<file path="config.mk">
export PLATFORM = asap7
export DESIGN_NAME = branch_resolver
export DESIGN_NICKNAME = d
export VERILOG_FILES = /design/src/rtl/branch_resolver.sv
export SDC_FILE = /design/constraint.sdc
export NUM_CORES = 1
export LEC_CHECK = 0
export BUFFER_PORTS_ARGS = -buffer_cell BUFx2_ASAP7_75t_R
export CAP_MARGIN = 20
export CORE_UTILIZATION = 42
export CORNER = BC
export DETAILED_ROUTE_END_ITERATION = 7
export HOLD_SLACK_MARGIN = 8.0
export PLACE_DENSITY = 0.61
export REMOVE_ABC_BUFFERS = 1
export SLEW_MARGIN = 10
export SYNTH_ARGS = -nofsm -noshare
export SYNTH_HDL_FRONTEND = slang
export SYNTH_SLANG_ARGS = --single-unit
</file>
<file path="constraint.sdc">
# times in ps, capacitances in fF
create_clock -name clk -period 480 [get_ports clk]
set_input_delay 48 -clock clk [delete_from_list [all_inputs] [get_ports clk]]
set_output_delay 48 -clock clk [all_outputs]
set_load 1 [all_outputs]
</file>
<file path="src/rtl/branch_resolver.sv">
// branch_resolver: in-order queue of fetch-time branch predictions checked
// against execute outcomes; flags mispredicts, redirects fetch and flushes.
module branch_resolver #(
    parameter int ADDR_W       = 64,
    parameter int DEPTH        = 4,
    parameter int FLUSH_CYCLES = 2,
    parameter int CNT_W        = 16
) (
    input  logic              clk,
    input  logic              reset,
    input  logic              pred_valid,
    input  logic              pred_taken,
    input  logic [ADDR_W-1:0] pred_target,
    input  logic [ADDR_W-1:0] pred_fallthru,
    output logic              pred_ready,
    input  logic              res_valid,
    input  logic              res_taken,
    input  logic [ADDR_W-1:0] res_target,
    output logic              mispredict,
    output logic [ADDR_W-1:0] redirect_pc,
    output logic              flush,
    output logic              upd_valid,
    output logic              upd_taken,
    output logic [CNT_W-1:0]  branch_cnt,
    output logic [CNT_W-1:0]  miss_cnt,
    output logic              err_underflow
);
    localparam int PTR_W = $clog2(DEPTH);
    localparam int FC_W  = $clog2(FLUSH_CYCLES + 1);
    localparam logic [PTR_W:0]  FULL_CNT = (PTR_W + 1)'(DEPTH);
    localparam logic [FC_W-1:0] FC_LAST  = FC_W'(FLUSH_CYCLES - 1);

    typedef enum logic {S_RUN, S_FLUSH} state_t;

    typedef struct packed {
        logic              taken;
        logic [ADDR_W-1:0] target;
        logic [ADDR_W-1:0] fallthru;
    } entry_t;

    entry_t           mem [DEPTH];
    state_t           state;
    logic [PTR_W-1:0] wr_ptr;
    logic [PTR_W-1:0] rd_ptr;
    logic [PTR_W:0]   count;
    logic [FC_W-1:0]  flush_left;

    entry_t head;
    logic   push;
    logic   resolve;
    logic   underflow;
    logic   miss;

    // Handshake and flush depend only on registered state, never on inputs.
    assign pred_ready = (state == S_RUN) && (count < FULL_CNT);
    assign flush      = (state == S_FLUSH);

    assign head      = mem[rd_ptr];
    assign push      = pred_valid && pred_ready;
    assign resolve   = (state == S_RUN) && res_valid && (count != '0);
    assign underflow = (state == S_RUN) && res_valid && (count == '0);
    assign miss      = resolve && ((res_taken != head.taken) ||
                                   (res_taken && (res_target != head.target)));

    // NOTE: the entry array carries no reset; occupancy lives in count and the
    // pointers, so stale slots are never read and the storage stays reset-free.
    always_ff @(posedge clk) begin
        if (push && !miss) begin
            mem[wr_ptr] <= '{taken: pred_taken, target: pred_target, fallthru: pred_fallthru};
        end
    end

    // NOTE: every register below is updated with <= so all of them see the
    // pre-edge values of each other, exactly like the flops they become.
    always_ff @(posedge clk) begin
        if (reset) begin
            state         <= S_RUN;
            wr_ptr        <= '0;
            rd_ptr        <= '0;
            count         <= '0;
            flush_left    <= '0;
            mispredict    <= 1'b0;
            redirect_pc   <= '0;
            upd_valid     <= 1'b0;
            upd_taken     <= 1'b0;
            branch_cnt    <= '0;
            miss_cnt      <= '0;
            err_underflow <= 1'b0;
        end else begin
            mispredict <= 1'b0;
            upd_valid  <= 1'b0;

            if (resolve) begin
                upd_valid <= 1'b1;
                upd_taken <= res_taken;
                if (branch_cnt != '1) branch_cnt <= branch_cnt + CNT_W'(1);
            end

            if (underflow) err_underflow <= 1'b1;

            if (miss) begin
                // Everything younger than the head is wrong-path, including a same-cycle push.
                mispredict  <= 1'b1;
                redirect_pc <= res_taken ? res_target : head.fallthru;
                if (miss_cnt != '1) miss_cnt <= miss_cnt + CNT_W'(1);
                wr_ptr      <= '0;
                rd_ptr      <= '0;
                count       <= '0;
                state       <= S_FLUSH;
                flush_left  <= FC_LAST;
            end else begin
                if (push)    wr_ptr <= wr_ptr + PTR_W'(1);
                if (resolve) rd_ptr <= rd_ptr + PTR_W'(1);
                case ({push, resolve})
                    2'b10:   count <= count + (PTR_W + 1)'(1);
                    2'b01:   count <= count - (PTR_W + 1)'(1);
                    default: count <= count;
                endcase

                if (state == S_FLUSH) begin
                    if (flush_left == '0) state <= S_RUN;
                    else flush_left <= flush_left - FC_W'(1);
                end
            end
        end
    end
endmodule

</file>
==> results of run 1 <==
## where the power goes
part / total [mW] / internal, mW / switching [mW] / leakage [nW]
clock: 1.55 / 0.814 / 0.741 / 14.2
combinational: 3.87 / 2.04 / 1.83 / 235
sequential: 3.81 / 3.39 / 0.418 / 100
total: 9.24 / 6.24 / 2.99 / 350
## placed cells by master (no fill, tap or decap), types with 5 or more instances in the layout
cell type and n:
AND2x2_ASAP7_75t_R 75, AND3x1_ASAP7_75t_R 35, AND4x1_ASAP7_75t_R 81, AND5x1_ASAP7_75t_R 5
AO211x2_ASAP7_75t_R 5, AO21x1_ASAP7_75t_R 741, AO221x1_ASAP7_75t_R 7, AO22x1_ASAP7_75t_R 10
AOI211x1_ASAP7_75t_R 8, AOI21x1_ASAP7_75t_R 6, AOI22x1_ASAP7_75t_R 10, BUFx12_ASAP7_75t_R 6
BUFx16f_ASAP7_75t_R 32, BUFx2_ASAP7_75t_R 435, BUFx3_ASAP7_75t_R 57, BUFx4f_ASAP7_75t_R 5
BUFx6f_ASAP7_75t_R 57, BUFx8_ASAP7_75t_R 5, DFFHQNx1_ASAP7_75t_R 626, INVx1_ASAP7_75t_R 641
INVx3_ASAP7_75t_R 10, NAND2x1_ASAP7_75t_R 219, NAND3x1_ASAP7_75t_R 5, NOR2x1_ASAP7_75t_R 116
NOR3x1_ASAP7_75t_R 19, OA211x2_ASAP7_75t_R 713, OA21x2_ASAP7_75t_R 88, OA22x2_ASAP7_75t_R 8
OAI21x1_ASAP7_75t_R 24, OAI22x1_ASAP7_75t_R 7, OR2x2_ASAP7_75t_R 24, OR3x1_ASAP7_75t_R 41
OR4x1_ASAP7_75t_R 23, OR5x1_ASAP7_75t_R 11, XNOR2x2_ASAP7_75t_R 35, XOR2x2_ASAP7_75t_R 8
## metrics by stage
step / cells / utilization (%) / area [sq um] / hold WS, ps / setup TNS [ps]
final: 4536 / 45.6 / 520 / 11.5 / 0
after CTS: 4536 / 45.6 / 520 / 8.02 / 0
after global routing: 4536 / 45.6 / 520 / 9.25 / 0
after global placement: 4341 / 43.5 / 496 / 43.3 / 0
after detailed placement: 4341 / 43.5 / 496 / 42.4 / 0
after floorplan: 3615 / - / 451 / 40.7 / -1426680
## logic make-up (layout without fill, tap and decap cells)
family	count (synthesis)	count (layout)	share of synthesized area, %
and+or+nand+nor	661	661	12.8
AOI/OAI and AO/OA	1638	1638	35.6
DFF	628	628	38.1
buffers and inverters	1030	1253	12.1
xor gates and xnor gates	43	43	1.43
## registers in the layout, summed over array words and instances (netlist names), 2 cells and up, named ones only
register and flops:
mem 516, branch_cnt 16, rd_ptr 2, miss_cnt 16, redirect_pc 64, count 3, flush_left 2, wr_ptr 2
## layout make-up
type	instances	area (sq um)
timing repair buffer	546	45.2
clock inverter	9	0.933
inverter	645	28.3
clock buffer	53	13.9
sequential	628	183
multi-input combinational	2342	240
fill	6049	621
tap	313	9.13
## path summary, 6_finish.rpt
check                           slack (ps)            from  cells after the start              end
worst min register to register          43   branch_cnt[8]                      1    branch_cnt[8]
worst max register to register          19        register                     14      mem[3][107]
worst min-delay path                    11  res_target[31]                      4  redirect_pc[31]
worst max-delay path                    19        register                     14      mem[3][107]
## metal layers
layer | vias up | track usage (%) | wire, um
M4 | 252 | 2.05 | 1290
M3 | 2219 | 23.2 | 6070
M2 | 20628 | 29.2 | 5180
M7 | - | 0 | 0
M5 | 2 | 2.45 | 392
M6 | 0 | 0 | 0
M1 | 14185 | - | -
## critical path, stage by stage, from the launching register on
cell	delay, ps
DFFHQNx3_ASAP7_75t_R	59
BUFx6f_ASAP7_75t_R	25
BUFx6f_ASAP7_75t_R	30
BUFx3_ASAP7_75t_R	31
NOR2x1_ASAP7_75t_R	11
AO21x1_ASAP7_75t_R	13
AO21x1_ASAP7_75t_R	14
XNOR2x2_ASAP7_75t_R	21
AND4x1_ASAP7_75t_R	28
AND4x1_ASAP7_75t_R	26
AND4x2_ASAP7_75t_R	37
BUFx6f_ASAP7_75t_R	21
BUFx6f_ASAP7_75t_R	27
OA211x2_ASAP7_75t_R	31
AO21x1_ASAP7_75t_R	12
==> insert_results.sql, run 1 <==
INSERT INTO impl_metrics (metric_group, metric, value, unit) VALUES
('hold_path', 'hold_class', 'in -> reg', ''),
('clocking', 'ctsResizeCount', '0', ''),
('timing', 'min_period_over_period', '96.0', '%'),
('timing', 'final_period_minus_worst_setup_slack', '461', 'ps'),
('timing', 'relSlewSlack', '44.1', '%'),
('clocking', 'clock_tree.htree_level_count', '2', ''),
('yosys', 'ys_dominant_reg_cell', 'DFFHQNx1_ASAP7_75t_R', ''),
('route', 'vias_per_cell', '8.22', ''),
('yosys', 'synth.yosys.warnings', '1', ''),
('clocking', 'post_cts_hold_buffer_count', '133', ''),
('route', 'drt_pass1_iterations', '5', ''),
('route', 'route.final.wire_length', '12900', 'um'),
('place', 'place_worst_setup_slack', '42.5', 'ps'),
('power', 'ir_worst_vdd', '0.00513', 'V'),
('route', 'wl_cell', '2.85', 'um'),
('critical_path', 'worst-path-max-fanout', '52', ''),
('timing', 'setup_viol_count_final', '0', ''),
('die', 'num_rows', '125', ''),
('yosys', 'post_synth_inst_count', '4000', ''),
('final_layout', 'area_growth', '8.15', '%'),
('die', 'dieArea', '1280', 'sq um'),
('yosys', 'synth_top_area_share', '38.1', '%'),
('yosys', 'library_cell_with_the_highest_instance_count_after_synthesis', 'AO21x1_ASAP7_75t_R', ''),
('yosys', 'ys_ff_latch', '628', ''),
('yosys', 'synthDominantAreaCellType', 'DFFHQNx1_ASAP7_75t_R', ''),
('final_layout', 'antenna-diode-count', '0', ''),
('critical_path', 'worstSetupEndpointType', 'register', ''),
('global_routing', 'grt_usage', '11.7', '%'),
('yosys', 'avgSynthCellArea', '0.120', 'sq um'),
('yosys', 'synthDistinctLibCells', '38', ''),
('global_routing', 'globalRoute.totalOverflow', '0', ''),
('power', 'leakage', '350', 'nW'),
('route', 'drtIter0Drc', '1036', ''),
('timing', 'finalHoldViolations', '0', ''),
('global_routing', 'global_route_wire_length_before_repair', '18900', 'um'),
('final_layout', 'drive_above_1_share', '37.5', '%'),
('timing', 'maxClockFrequency', '2170', 'MHz'),
('die', 'design.core.area', '1140', 'sq um'),
('clocking', 'cts_post_setup_buffers_inserted', '0', ''),
('die', 'start_util', '42.2', '%'),
('timing', 'post-route-worst-setup-slack', '19.4', 'ps'),
('yosys', 'ys_async_sr_fraction', '0', '%'),
('critical_path', 'critPathLaunchType', 'register', ''),
('power', 'power_density', '17700', 'nW/um^2'),
('yosys', 'post_synth_main_area_contributors', 'DFFHQNx1_ASAP7_75t_R, OA211x2_ASAP7_75t_R, AO21x1_ASAP7_75t_R', ''),
('yosys', 'synth.yosys.seq_area_share', '38.1', '%'),
('power', 'power', '9.24', 'mW'),
('outcome', 'status', 'finished clean', ''),
('flow_run', 'timing.max_cap.violations', '0', ''),
('timing', 'tightest_slew', '179', 'ps'),
('critical_path', 'cp.arrival', '522', 'ps'),
('timing', 'grt_setup_unrepaired', 'no', ''),
('yosys', 'syn-cell-area', '481', 'sq um'),
('global_routing', 'grt_pass1_vias', '32601', ''),
('yosys', 'synth_common_cells', 'AO21x1_ASAP7_75t_R, OA211x2_ASAP7_75t_R, INVx1_ASAP7_75t_R', ''),
('clocking', 'cts_tree', 'done', ''),
('die', 'io-pin-count', '300', ''),
('clocking', 'clkSlewWorstSetupHoldPaths', '18', 'ps'),
('timing', 'report.final.slew_viol_count', '0', ''),
('clocking', 'clk_latency', '77', 'ps'),
('clocking', 'tritoncts_num_sinks', '628', ''),
('place', 'gp_congestion', '0.561', ''),
('die', 'vert_die_dim', '35.8', 'um'),
('critical_path', 'timing.critical_path.required', '542', 'ps'),
('critical_path', 'crit_type', 'reg -> reg', ''),
('route', 'total_via_count_in_the_routed_design', '37286', ''),
('die', 'die_boundary_width', '35.8', 'um'),
('route', 'final_antenna_net_count', '0', ''),
('place', 'detailed_place_hpwl', '8000', 'um'),
('clocking', 'numCtsBuffers', '36', ''),
('clocking', 'cts_max_path_buffers', '3', ''),
('global_routing', 'grt_max_degree', '103', ''),
('route', 'route.detailed.drc', '0', ''),
('clocking', 'root_buffer', 'BUFx8_ASAP7_75t_R', ''),
('timing', 'finClkSkew', '9.61', 'ps'),
('final_layout', 'finalNetCount', '4397', ''),
('place', 'io_buffer_count', '299', '');
(Power assumes the default switching activity.)
==> inputs of run 2 (changes only) <==
Settings changed: BUFFER_PORTS_ARGS -buffer_cell BUFx2_ASAP7_75t_R to default, DONT_BUFFER_PORTS from default to 1, MAX_ROUTING_LAYER from default to M5, PLACE_DENSITY 0.61 to default, PLACE_DENSITY_LB_ADDON from default to 0.12.
==> insert_results.sql, run 2 (synthesized netlist as in run 1, its figures left out) <==
INSERT INTO impl_metrics (metric_group, metric, value, unit) VALUES
('outcome', 'status', 'finished clean', ''),
('global_routing', 'grt_pass1_vias', '32768', ''),
('final_layout', 'mostFrequentLayoutCell', 'AO21x1_ASAP7_75t_R', ''),
('global_routing', 'globalRoute.totalOverflow', '0', ''),
('clocking', 'numCtsBuffers', '37', ''),
('timing', 'grt_setup_unrepaired', 'no', ''),
('route', 'vias_per_cell', '8.19', ''),
('route', 'route.detailed.drc', '0', ''),
('timing', 'fin_setup_tns', '0', 'ps'),
('clocking', 'clk_latency', '74', 'ps'),
('hold_path', 'whs_endpoint', 'redirect_pc[7]', ''),
('hold_path', 'min-delay-start', 'reset', ''),
('critical_path', 'cp_bufs_invs', '5', ''),
('critical_path', 'crit_type', 'reg -> reg', ''),
('timing', 'final_period_minus_worst_setup_slack', '476', 'ps'),
('global_routing', 'grt_max_degree', '95', ''),
('route', 'final_antenna_net_count', '0', ''),
('final_layout', 'area_growth', '8.23', '%'),
('route', 'wl_cell', '2.95', 'um'),
('power', 'internal-power', '6.24', 'mW'),
('power', 'ir_worst_vdd', '0.00611', 'V'),
('power', 'power_density', '17700', 'nW/um^2'),
('place', 'placed_area', '472', 'sq um'),
('die', 'io-pin-count', '300', ''),
('clocking', 'clock_tree.htree_level_count', '2', ''),
('final_layout', 'biggestRegsByFlops', 'mem (516), redirect_pc (64)', ''),
('critical_path', 'cp_cell_sequence', 'BUFx6f, BUFx3, BUFx6f, OA211x2, AO21x1, XNOR2x2, AND4x1, AND4x1, AND4x2, BUFx6f, OA211x2, BUFx2, AO21x1', ''),
('clocking', 'clkSlewWorstSetupHoldPaths', '15', 'ps'),
('critical_path', 'cp.arrival', '540', 'ps'),
('critical_path', 'critical-path-top-delay-family', 'buffers and inverters', ''),
('global_routing', 'grt_usage', '15.9', '%'),
('critical_path', 'path_common_cell', 'BUFx6f_ASAP7_75t_R', ''),
('timing', 'post-route-worst-setup-slack', '4.05', 'ps'),
('timing', 'finClkSkew', '7.62', 'ps'),
('final_layout', 'finalNetCount', '4430', ''),
('place', 'detailed_place_hpwl', '7850', 'um'),
('timing', 'report.final.slew_viol_count', '0', ''),
('final_layout', 'mostFrequentLayoutCells', 'AO21x1_ASAP7_75t_R, OA211x2_ASAP7_75t_R, INVx1_ASAP7_75t_R', ''),
('clocking', 'tritoncts_num_sinks', '628', ''),
('critical_path', 'reg2reg_slack', '4', 'ps'),
('critical_path', 'cpMaxStageDelayCell', 'DFFHQNx3_ASAP7_75t_R', ''),
('route', 'drt_pass1_iterations', '7', ''),
('clocking', 'cts_tree', 'done', ''),
('critical_path', 'worstSetupEndpointType', 'register', ''),
('hold_path', 'timing.hold.worst_path_depth', '3', ''),
('die', 'die_boundary_width', '35.8', 'um'),
('die', 'num_rows', '125', ''),
('critical_path', 'worst-path-max-fanout', '78', ''),
('route', 'total_via_count_in_the_routed_design', '37413', ''),
('final_layout', 'post-route-cell-area', '521', 'sq um'),
('flow_run', 'timing.max_cap.violations', '0', ''),
('die', 'dieArea', '1280', 'sq um'),
('clocking', 'cts_post_setup_buffers_inserted', '0', ''),
('final_layout', 'max_reg_flops', '516', ''),
('final_layout', 'layout.filler_cells', '6138', ''),
('final_layout', 'antenna-diode-count', '0', ''),
('power', 'leakage', '348', 'nW'),
('timing', 'maxClockFrequency', '2100', 'MHz'),
('die', 'vert_die_dim', '35.8', 'um'),
('critical_path', 'worst_path_largest_cell_delay', '55', 'ps'),
('critical_path', 'critPathLaunchType', 'register', ''),
('final_layout', 'drive_above_1_share', '37.9', '%'),
('route', 'route.final.wire_length', '13500', 'um'),
('critical_path', 'worstRegToRegCells', '13', ''),
('power', 'power.sequential.fraction', '41.3', '%'),
('timing', 'finalHoldViolations', '0', ''),
('die', 'start_util', '42.2', '%'),
('timing', 'min_period_over_period', '99.2', '%'),
('die', 'design.core.area', '1140', 'sq um'),
('timing', 'setup_viol_count_final', '0', ''),
('final_layout', 'layout.cells.non_filler', '4566', ''),
('place', 'placed_cells', '4028', ''),
('critical_path', 'regToRegEndpoint', 'mem[2][50]', ''),
('clocking', 'cts_max_path_buffers', '3', ''),
('clocking', 'root_buffer', 'BUFx8_ASAP7_75t_R', ''),
('power', 'netSwitchingPower', '2.98', 'mW'),
('place', 'gp_congestion', '0.591', ''),
('place', 'io_buffer_count', '0', ''),
('global_routing', 'global_route_wire_length_before_repair', '19500', 'um'),
('final_layout', 'largest-register', 'mem', ''),
('power', 'combPwrFrac', '42.4', '%'),
('power', 'share_of_total_power_in_the_clock_network', '16.3', '%'),
('critical_path', 'timing.critical_path.required', '544', 'ps'),
('timing', 'tightest_slew', '181', 'ps'),
('place', 'place_worst_setup_slack', '43.7', 'ps'),
('timing', 'relSlewSlack', '43.4', '%'),
('clocking', 'post_cts_hold_buffer_count', '478', ''),
('power', 'sw_frac_of_total', '32.4', '%'),
('route', 'drtIter0Drc', '1059', ''),
('hold_path', 'hold_class', 'in -> reg', '');
## run 2: changes by cell type in the layout (fill, tap and decap cells not counted), moves of 2 or more
cell	before	now
BUFx3_ASAP7_75t_R	57	52
BUFx24_ASAP7_75t_R	2	0
BUFx12_ASAP7_75t_R	6	4
BUFx4f_ASAP7_75t_R	5	7
BUFx2_ASAP7_75t_R	435	486
BUFx6f_ASAP7_75t_R	57	48
INVx3_ASAP7_75t_R	10	3
## run 2: how the worst max path moves through the flow
stage / start / to / depth (start not counted) / slack [ps]
floorplan: register / mem[0][0] / 9 / -2629
global placement: register / mem[3][0] / 13 / 46
detailed placement: register / mem[3][2] / 12 / 44
CTS: register / mem[1][56] / 14 / 37
global route: register / mem[0][22] / 14 / 5
finish: register / mem[2][50] / 13 / 4
## run 2: area by class of cell
type                    count  area (sq um)  area share, %
inverters                 645          28.3           5.43
clock inverters             3         0.292         0.0560
multi-input cells        2342           240           46.0
well taps                 313          9.13           1.75
repair buffers            578          46.5           8.93
flip-flops and latches    628           183           35.2
clock buffers              57          13.5           2.60
## run 2: metal layers
metal / vias up / wire, um / track usage, %
M7: - / 0 / -
M6: 0 / 0 / -
M5: 0 / 348 / 2.13
M4: 268 / 1200 / 2.12
M3: 2117 / 6290 / 24.4
M2: 20780 / 5640 / 30.8
M1: 14248 / - / -
## run 2: tightest hold or removal path, stage by stage
cell and delay [ps]:
BUFx8_ASAP7_75t_R 22, NOR2x1_ASAP7_75t_R 10, AO21x1_ASAP7_75t_R 14
## run 2: power groups by stage
| stage | combinational [mW] | sequential [mW] | clock (mW) |
|---|---|---|---|
| final | 3.91 | 3.81 | 1.50 |
| after CTS | 3.90 | 3.81 | 1.52 |
| after detailed placement | 3.70 | 3.88 | 0 |
| after floorplan | 3.64 | 3.93 | 0 |
| after global placement | 3.69 | 3.88 | 0 |
| after global routing | 4.10 | 3.84 | 1.57 |
## run 2: stage by stage
| step | hold slack (ps) | utilization, % | power [mW] |
|---|---|---|---|
| after global placement | 43.6 | 41.4 | 7.57 |
| after global routing | 8.92 | 45.6 | 9.51 |
| final | 12.9 | 45.6 | 9.22 |
| after CTS | 8.03 | 45.6 | 9.23 |
| after detailed placement | 43.4 | 41.4 | 7.57 |
| after floorplan | 40.7 | - | 7.57 |
